--- src/rtl/multicycle_issue_ctrl_pkg.sv ---
`default_nettype none
// ---------------------------------------------------------------------------
// multicycle_issue_ctrl_pkg : shared states, unit IDs and mode codes
// Revision: 1.0
// ---------------------------------------------------------------------------
package multicycle_issue_ctrl_pkg;

  typedef enum logic [1:0] {
    MIC_IDLE  = 2'd0,
    MIC_START = 2'd1,
    MIC_WAIT  = 2'd2,
    MIC_WB    = 2'd3
  } mic_state_e;

  localparam int UNIT_MUL = 0;
  localparam int UNIT_DIV = 1;
  localparam int UNIT_FPU = 2;

  // Mode codes understood by the multiplier and divider datapaths.
  localparam logic [1:0] MODE_MUL_LO    = 2'd0;
  localparam logic [1:0] MODE_MUL_UMULH = 2'd1;
  localparam logic [1:0] MODE_MUL_SMULH = 2'd2;
  localparam logic [1:0] MODE_DIV_UDIV  = 2'd0;
  localparam logic [1:0] MODE_DIV_SDIV  = 2'd1;
  localparam logic [1:0] MODE_DIV_UREM  = 2'd2;
  localparam logic [1:0] MODE_DIV_SREM  = 2'd3;

  function automatic int clog2_min1(input int v);
    return (v > 1) ? $clog2(v) : 1;
  endfunction

endpackage
`default_nettype wire

--- src/rtl/multicycle_issue_ctrl_watchdog.sv ---
`default_nettype none
// ---------------------------------------------------------------------------
// multicycle_issue_ctrl_watchdog : saturating WAIT-cycle counter with expiry
// Revision: 1.0
// ---------------------------------------------------------------------------
module multicycle_issue_ctrl_watchdog
  import multicycle_issue_ctrl_pkg::*;
#(
  parameter  int TIMEOUT_CYCLES = 256,
  localparam int CNT_W          = clog2_min1(TIMEOUT_CYCLES + 1)
) (
  input  logic clk,
  input  logic rst_n,
  input  logic clr,
  input  logic en,
  output logic expire
);

  localparam logic [CNT_W-1:0] CNT_SAT = (TIMEOUT_CYCLES == 0) ? {CNT_W{1'b1}}
                                                               : CNT_W'(TIMEOUT_CYCLES);

  logic [CNT_W-1:0] cnt_q, cnt_d;

  always_comb begin
    cnt_d = cnt_q;
    if (clr) begin
      cnt_d = '0;
    end else if (en && (cnt_q != CNT_SAT)) begin
      cnt_d = cnt_q + CNT_W'(1);
    end
  end

  always_ff @(posedge clk or negedge rst_n) begin
    if (!rst_n) begin
      cnt_q <= '0;
    end else begin
      cnt_q <= cnt_d;
    end
  end

  // cnt_q counts completed WAIT cycles, so the current one is the TIMEOUT-th at TIMEOUT-1.
  if (TIMEOUT_CYCLES > 0) begin : g_expire
    assign expire = en && (cnt_q >= CNT_W'(TIMEOUT_CYCLES - 1));
  end else begin : g_no_expire
    assign expire = 1'b0;
  end

endmodule
`default_nettype wire

--- src/rtl/multicycle_issue_ctrl.sv ---
`default_nettype none
// ---------------------------------------------------------------------------
// multicycle_issue_ctrl : start/done sequencer for long-latency execute units
// Revision: 1.0
// ---------------------------------------------------------------------------
module multicycle_issue_ctrl
  import multicycle_issue_ctrl_pkg::*;
#(
  parameter  int NUM_UNITS      = 3,
  parameter  int MODE_W         = 2,
  parameter  int REG_W          = 5,
  parameter  int TIMEOUT_CYCLES = 256,
  localparam int UNIT_W         = clog2_min1(NUM_UNITS)
) (
  input  logic                 clk,
  input  logic                 rst_n,
  input  logic                 stall,
  input  logic                 flush,
  input  logic                 req_valid,
  input  logic [UNIT_W-1:0]    req_unit,
  input  logic [MODE_W-1:0]    req_mode,
  input  logic [REG_W-1:0]     req_dest,
  output logic [NUM_UNITS-1:0] unit_start,
  output logic [NUM_UNITS-1:0] unit_abort,
  output logic [MODE_W-1:0]    unit_mode,
  input  logic [NUM_UNITS-1:0] unit_done,
  output logic                 wb_valid,
  output logic [REG_W-1:0]     wb_dest,
  output logic [UNIT_W-1:0]    wb_src,
  output logic                 pc_hold,
  output logic                 busy,
  output logic                 timeout_err
);

  mic_state_e           state_q, state_d;
  logic [UNIT_W-1:0]    unit_q, unit_d;
  logic [MODE_W-1:0]    mode_q, mode_d;
  logic [REG_W-1:0]     dest_q, dest_d;
  logic [NUM_UNITS-1:0] start_q, start_d;
  logic [NUM_UNITS-1:0] abort_q, abort_d;
  logic                 terr_q, terr_d;
  logic [NUM_UNITS-1:0] unit_oh;
  logic                 unit_in_range;
  logic                 accept;
  logic                 done_sel;
  logic                 wd_clr, wd_en, wd_expire;

  function automatic logic [NUM_UNITS-1:0] decode_unit(input logic [UNIT_W-1:0] u);
    logic [NUM_UNITS-1:0] oh;
    oh = '0;
    for (int i = 0; i < NUM_UNITS; i++) begin
      oh[i] = (u == UNIT_W'(i));
    end
    return oh;
  endfunction

  // Extra MSB keeps the range check correct when NUM_UNITS is a power of two.
  assign unit_in_range = ({1'b0, req_unit} < (UNIT_W + 1)'(NUM_UNITS));
  assign accept        = (state_q == MIC_IDLE) && req_valid && !stall && !flush && unit_in_range;
  assign unit_oh       = decode_unit(unit_q);
  assign done_sel      = |(unit_done & unit_oh);

  always_comb begin
    state_d  = state_q;
    unit_d   = unit_q;
    mode_d   = mode_q;
    dest_d   = dest_q;
    abort_d  = '0;
    terr_d   = terr_q;
    wd_clr   = 1'b0;
    wd_en    = 1'b0;
    wb_valid = 1'b0;
    case (state_q)
      MIC_IDLE: begin
        if (accept) begin
          unit_d  = req_unit;
          mode_d  = req_mode;
          dest_d  = req_dest;
          state_d = MIC_START;
        end
      end
      MIC_START: begin
        wd_clr = 1'b1;
        if (flush) begin
          abort_d = unit_oh;
          state_d = MIC_IDLE;
        end else begin
          state_d = MIC_WAIT;
        end
      end
      MIC_WAIT: begin
        wd_en = 1'b1;
        // flush beats done, done beats the watchdog
        if (flush) begin
          abort_d = unit_oh;
          state_d = MIC_IDLE;
        end else if (done_sel) begin
          state_d = MIC_WB;
        end else if (wd_expire) begin
          abort_d = unit_oh;
          terr_d  = 1'b1;
          state_d = MIC_IDLE;
        end
      end
      MIC_WB: begin
        if (flush) begin
          state_d = MIC_IDLE;
        end else if (!stall) begin
          wb_valid = 1'b1;
          state_d  = MIC_IDLE;
        end
      end
      default: state_d = MIC_IDLE;
    endcase
    start_d = (state_d == MIC_START) ? decode_unit(unit_d) : '0;
  end

  always_ff @(posedge clk or negedge rst_n) begin
    if (!rst_n) begin
      state_q <= MIC_IDLE;
      unit_q  <= '0;
      mode_q  <= '0;
      dest_q  <= '0;
      start_q <= '0;
      abort_q <= '0;
      terr_q  <= 1'b0;
    end else begin
      state_q <= state_d;
      unit_q  <= unit_d;
      mode_q  <= mode_d;
      dest_q  <= dest_d;
      start_q <= start_d;
      abort_q <= abort_d;
      terr_q  <= terr_d;
    end
  end

  multicycle_issue_ctrl_watchdog #(
    .TIMEOUT_CYCLES (TIMEOUT_CYCLES)
  ) u_watchdog (
    .clk    (clk),
    .rst_n  (rst_n),
    .clr    (wd_clr),
    .en     (wd_en),
    .expire (wd_expire)
  );

  assign unit_start  = start_q;
  assign unit_abort  = abort_q;
  assign unit_mode   = mode_q;
  assign wb_dest     = dest_q;
  assign wb_src      = unit_q;
  assign busy        = (state_q != MIC_IDLE);
  assign timeout_err = terr_q;
  assign pc_hold     = stall || accept || (state_q == MIC_START) || (state_q == MIC_WAIT);

endmodule
`default_nettype wire

--- config.mk ---
export PLATFORM = ihp-sg13g2
export DESIGN_NAME = multicycle_issue_ctrl
export DESIGN_NICKNAME = d
export VERILOG_FILES = /design/src/rtl/multicycle_issue_ctrl_pkg.sv /design/src/rtl/multicycle_issue_ctrl_watchdog.sv /design/src/rtl/multicycle_issue_ctrl.sv
export SDC_FILE = /design/constraint.sdc
export NUM_CORES = 1
export LEC_CHECK = 0
export ABC_AREA = 1
export BUFFER_PORTS_ARGS = -buffer_cell sg13g2_buf_2
export CAP_MARGIN = 0
export CORE_UTILIZATION = 53
export DETAILED_ROUTE_END_ITERATION = 10
export GPL_ROUTABILITY_DRIVEN = 0
export PLACE_DENSITY = 0.85
export SLEW_MARGIN = 20
export SYNTH_ARGS = -nofsm -noshare
export SYNTH_HDL_FRONTEND = slang
export SYNTH_SLANG_ARGS = --single-unit
--- constraint.sdc ---
create_clock -name clk -period 1.2 [get_ports clk]
set_clock_uncertainty 0.05 [all_clocks]
set_input_delay 0.18 -clock clk [delete_from_list [all_inputs] [get_ports clk]]
set_output_delay 0.18 -clock clk [all_outputs]
set_load 0.02 [all_outputs]
* Yosys cells after proc, flatten, opt, wreduce, memory -nomap -nowiden *
Index checks and enable logic that the tools add are counted.

word-level totals
  bits in registers = 27
  bits in latches = 0
  RAM bits = 0
  memory bits (read-only) = 0
  input port bits = 17
  logic and storage cells = 65
  memories kept = 0

operators by class
  $add $sub $neg = 1
  $mul = 0
  div/mod/pow operators = 0
  magnitude comparators = 2
  eq/ne operators = 9
  shifts and indexed selects = 0
  mux-type cells = 23
  bitwise logic cells = 3
  reduce and logical (&&, ||, !) cells = 19

operators with widths
  operator               count
  $mux W2                9
  $mux W9                2
  $mux W3                5
  $add A9 B1 Y9 const B  1
  $ge A9 B8 Y1 const B   1
  $ne A9 B9 Y1 const B   1
  $eq A2 B1 Y1 const B   4
  $eq A2 B2 Y1 const B   4
  $pmux W2 S4            1
  $logic_and A1 B1 Y1    6
  $logic_not A2 Y1       3
  $pmux W3 S2            1
  $mux W1                5
  $reduce_and A4 Y1      1
  $reduce_bool A2 Y1     2
  $and A3 B3 Y3          1
  $logic_or A1 B1 Y1     3
  $reduce_or A3 Y1       1
  $logic_not A1 Y1       2
  $lt A2 B2 Y1 const B   1
  $not A1 Y1             2
  $reduce_and A2 Y1      1

* Depth between registers and ports, before layout *
  depth after elaboration = 9
  depth in mapped cells = 7
  mapped depth without buffers = 7

* By module *
A second synthesis with hierarchy kept.

second synthesis, totals
  cells, all modules = 148
  area total of the unflattened synthesis = 2415.0 um^2

modules (own cells, without submodules)
  module                          times used  cells an instance  area each (um^2)  sequential area each (um^2)
  multicycle_issue_ctrl           1           78                 1478.7            881.8
  multicycle_issue_ctrl_watchdog  1           70                 936.2             440.9

* Worst setup path after synthesis *
Ideal clock, no wire load.

  path kind = reg-to-reg
  start = register unit_q[0], in the netlist wb_src[0]
  end = register abort_q[2], in the netlist unit_abort[2]
  arrival = 722 ps
  setup slack = 305 ps
  stages on the path, launching flop included = 7
  path buffers = 0
  clock period less this slack = 895 ps
  cell sequence = dfrbpq_1 -> inv_1 -> nand3_1 -> nand3_1 -> nor2b_1 -> nand2_1 -> a21oi_1

on the way
  longest elaborated chain between the ends = 6

ends and longest elaborated chain
  element                                     line                          RTL
  start: declaration                          multicycle_issue_ctrl.sv:36   logic [UNIT_W-1:0] unit_q, unit_d;
  start signal: assignment                    multicycle_issue_ctrl.sv:129  unit_q <= unit_d;
  $eq A2 B1 Y1, or another cell as far along  multicycle_issue_ctrl.sv:52   oh[i] = (u == UNIT_W'(i));
  $and A3 B3 Y3                               multicycle_issue_ctrl.sv:61   assign done_sel = |(unit_done & unit_oh);
  $reduce_or A3 Y1                            multicycle_issue_ctrl.sv:61
  $mux W3                                     multicycle_issue_ctrl.sv:97   end else if (done_sel) begin
  $mux W3                                     multicycle_issue_ctrl.sv:94   if (flush) begin
  $pmux W3 S2 (*)                             multicycle_issue_ctrl.sv:73   case (state_q)
  via abort_d[2]                              multicycle_issue_ctrl.sv:40   logic [NUM_UNITS-1:0] abort_q, abort_d;
  end signal: assignment                      multicycle_issue_ctrl.sv:133  abort_q <= abort_d;
  end: declaration                            multicycle_issue_ctrl.sv:40

The timed path passes the listed nets; every way through them passes the cells marked *.
A chain may end at the register's enable or synchronous reset.

* Worst setup path in the final report *
  start = register state_q[1]
  end = output port pc_hold

on the way
  longest elaborated chain between the ends = 8

ends and longest elaborated chain
  element                           line                          RTL
  start: declaration                multicycle_issue_ctrl.sv:35   mic_state_e state_q, state_d;
  start signal: assignment          multicycle_issue_ctrl.sv:128  state_q <= state_d;
  $logic_not A2 Y1                  multicycle_issue_ctrl.sv:59   assign accept = (state_q == MIC_IDLE) && req_valid && !stall && !flush && unit_in_range;
  $logic_and A1 B1 Y1 (4 in a row)  multicycle_issue_ctrl.sv:59
  $logic_or A1 B1 Y1 (2 in a row)   multicycle_issue_ctrl.sv:155  assign pc_hold = stall || accept || (state_q == MIC_START) || (state_q == MIC_WAIT);
  $logic_or A1 B1 Y1 (*)            multicycle_issue_ctrl.sv:155
  end: declaration                  multicycle_issue_ctrl.sv:30   output logic pc_hold,

Mark *: on every way between the ends. The rest lies on a longest branch, timed or not.

==> flow_summary.toml <==
[sta]
slew_headroom_pct = 90.8
rsz0062_at_grt = "true"
hold_viol = 0
setup_ws_ns = 0.0777
timing.final.crit_share_pct = 93.5
post-route-min-period_ns = 1.12
drv_fanout = 0
setup_viol = 0
max_freq_mhz = 891
holdWs_ns = 0.0403
tightest_slew_ns = 0.232
maxSlewViolCount = 0

[floorplan]
taps = 0
chipWidth_microns = 102
core_sq_um = 4290
die_y_microns = 102
rows = 17
initial_core_util_pct = 55.8
pin_count = 36
die_area_sq_um = 10400

[global_route]
track_usage_pct = 6.49
overflow = 0
grt_pass1_vias = 1129
grt_max_degree = 9
grt_pass1_wl_mm = 7.43
antenna_found_initial = 0

[clocking]
numClockSinks = 27
tritoncts = "built"
cts_buffers = 5
worstSkewPairLatency_ns = 0.21
h-tree-depth = 2
cts_hold_buf = 0
clk_path_buf_depth = 2
root_buffer = "buf_2"
clkTransAtPathRegs_ns = 0.08

[pwr]
comb_power_share_pct = 19.9
pwr_density_cell_nw_per_um2 = 771
p_leak_nw = 104
seqPwrFrac_pct = 68.0
ir_worst_vdd_mv = 5.08
p_sw_share_pct = 23.2
pwr-share-clk_pct = 12.2
finalPower_mw = 2.20
internal_power_mw = 1.69
power.switching_uw = 511

[final_layout]
final_nets = 219
drive_gt1_share_pct = 30.3
finalNonFillerCells = 201
design_area_sq_um = 2860
n_antenna_cell = 0
area_growth_pct = 19.5

[route]
drt_iter0_markers = 83
wl_per_cell_microns = 22.9
drc = 0
routed_wl_mm = 4.60
vias_per_cell = 5.76
route.antenna.remaining_nets = 0
vias = 1157
first_pass_iters = 4

[setup_path]
arrival_ns = 0.89
worst-setup-path-type = "reg2out"
worstPathMaxFanout = 4
cp_data_required_time_ns = 0.97
cp-start-kind = "flop"
end_kind = "primary output"

[placement]
placed_area_sq_um = 2750
io_buffers = 35
hpwl_mm = 3.69
pre_cts_slack_ns = 0.0683
dp.cells = 189

[run_status]
status = "finished, final reports clean"

[logic_synthesis]
ys_types = 23
synth_nets = 165
avgSynthCellArea_sq_um = 16.2
syn_inst = 148
syn-cell-area_sq_um = 2390
ys_ff_latch = 27
synth_warnings = 1
seq_area_frac_synth_pct = 55.3

[min_path]
min_path_type = "in2reg"

[flow_run]
cap_violations = 0
cells by family (layout without fill, tap and decap cells):
group,after synthesis,after routing,synth area share (%)
simple gates,73,73,26.0
flops,27,27,55.3
buf+inv,23,76,5.99
compound gates,17,17,6.82
mux,7,7,5.31
xor+xnor,1,1,0.607
layout by cell type, fill, tap and decap left out, types with 2 or more instances in the layout:
cell / netlist / final
inv_2: 2 / 3
a21oi_1: 11 / 11
nand2_1: 28 / 28
dfrbpq_1: 27 / 25
nand2_2: 3 / 3
buf_2: 0 / 41
mux2_1: 7 / 7
nor2b_1: 3 / 3
nor2_1: 10 / 9
o21ai_1: 4 / 4
nor2_2: 6 / 7
nand2b_1: 3 / 3
buf_1: 0 / 11
dfrbpq_2: 0 / 2
nand3_1: 13 / 13
nor3_1: 3 / 3
inv_1: 19 / 19
sequential cells by signal (all words and copies together) (netlist names):
register	count
u_watchdog.cnt_q	9
wb_dest	5
unit_abort	3
unit_start	3
state_q	2
unit_mode	2
wb_src	2
timeout_err	1
per-stage QoR:
stage	TNS (ns)	util [%]
after floorplan	0	-
after global placement	0	64.2
after detailed placement	0	64.2
after CTS	0	65.5
after global routing	-0.0734	66.7
final	0	66.7
power by group through the flow:
stage          sequential, mW  clock, mW  combinational (mW)
2_1_floorplan            1.55          0               0.234
3_3_place_gp             1.51          0               0.413
3_5_place_dp             1.53          0               0.432
4_1_cts                  1.50      0.276               0.436
5_1_grt                  1.51      0.309               0.489
6_report                 1.50      0.268               0.438
cells in the mapped netlist:
| cell | n | area share (%) |
|---|---|---|
| nand2_2 | 3 | 1.4 |
| nor3_1 | 3 | 1.1 |
| nand2_1 | 28 | 8.5 |
| nor2b_1 | 3 | 1.1 |
| xnor2_1 | 1 | 0.61 |
| nor2b_2 | 1 | 0.53 |
| a21oi_1 | 11 | 4.2 |
| inv_1 | 19 | 4.3 |
| nand2b_1 | 3 | 1.1 |
| o21ai_1 | 4 | 1.5 |
| nor3_2 | 1 | 0.68 |
| mux2_1 | 7 | 5.3 |
| inv_2 | 2 | 0.61 |
| nand4_1 | 1 | 0.45 |
| or2_1 | 1 | 0.38 |
| a21oi_2 | 1 | 0.61 |
| a21o_1 | 1 | 0.53 |
| nor2_2 | 6 | 2.7 |
| nand3_1 | 13 | 4.9 |
| buf_4 | 1 | 0.61 |
| inv_4 | 1 | 0.45 |
| dfrbpq_1 | 27 | 55 |
| nor2_1 | 10 | 3.0 |
final timing paths:
path,from,to,slack (ns),cells after the start
min reg2reg,timeout_err,timeout_err,0.27,1
max reg2reg,state_q[1],wb_dest[0],0.11,6
min in group asynchronous,rst_n,wb_src[1],0.15,1
max in group asynchronous,rst_n,u_watchdog.cnt_q[3],0.64,2
max,state_q[1],pc_hold,0.08,5
min,req_unit[1],unit_start[0],0.04,2
critical path, cell delays in order, from the launching register on:
cell	delay (ns)
dfrbpq_2	0.23
buf_1	0.09
nor2_2	0.07
nor2_2	0.09
nand3_1	0.10
buf_2	0.11
what timing repair did:
action                                  CTS  global route
setup buffers                             0             6
gates resized for setup                   2             3
pin swaps                                 0             2
hold endpoints to repair                  0             0
endpoints found under the setup margin    1             1
layer usage:
| layer | track usage (%) | routed length (microns) | up-vias |
|---|---|---|---|
| Metal5 | 0 | 0 | - |
| Metal4 | 0 | 201 | 0 |
| Metal3 | 8.67 | 1710 | 52 |
| Metal2 | 18.8 | 2680 | 504 |
| Metal1 | - | - | 601 |
final cells by class:
type / instances / area, sq um
Inverter: 22 / 131
Multi-Input combinational cell: 98 / 931
Sequential cell: 27 / 1330
Clock inverter: 1 / 5.44
Timing Repair Buffer: 48 / 421
Clock buffer: 5 / 45.4
Fill cell: 221 / 1430
No activity file was read; power rests on OpenSTA's default activity.
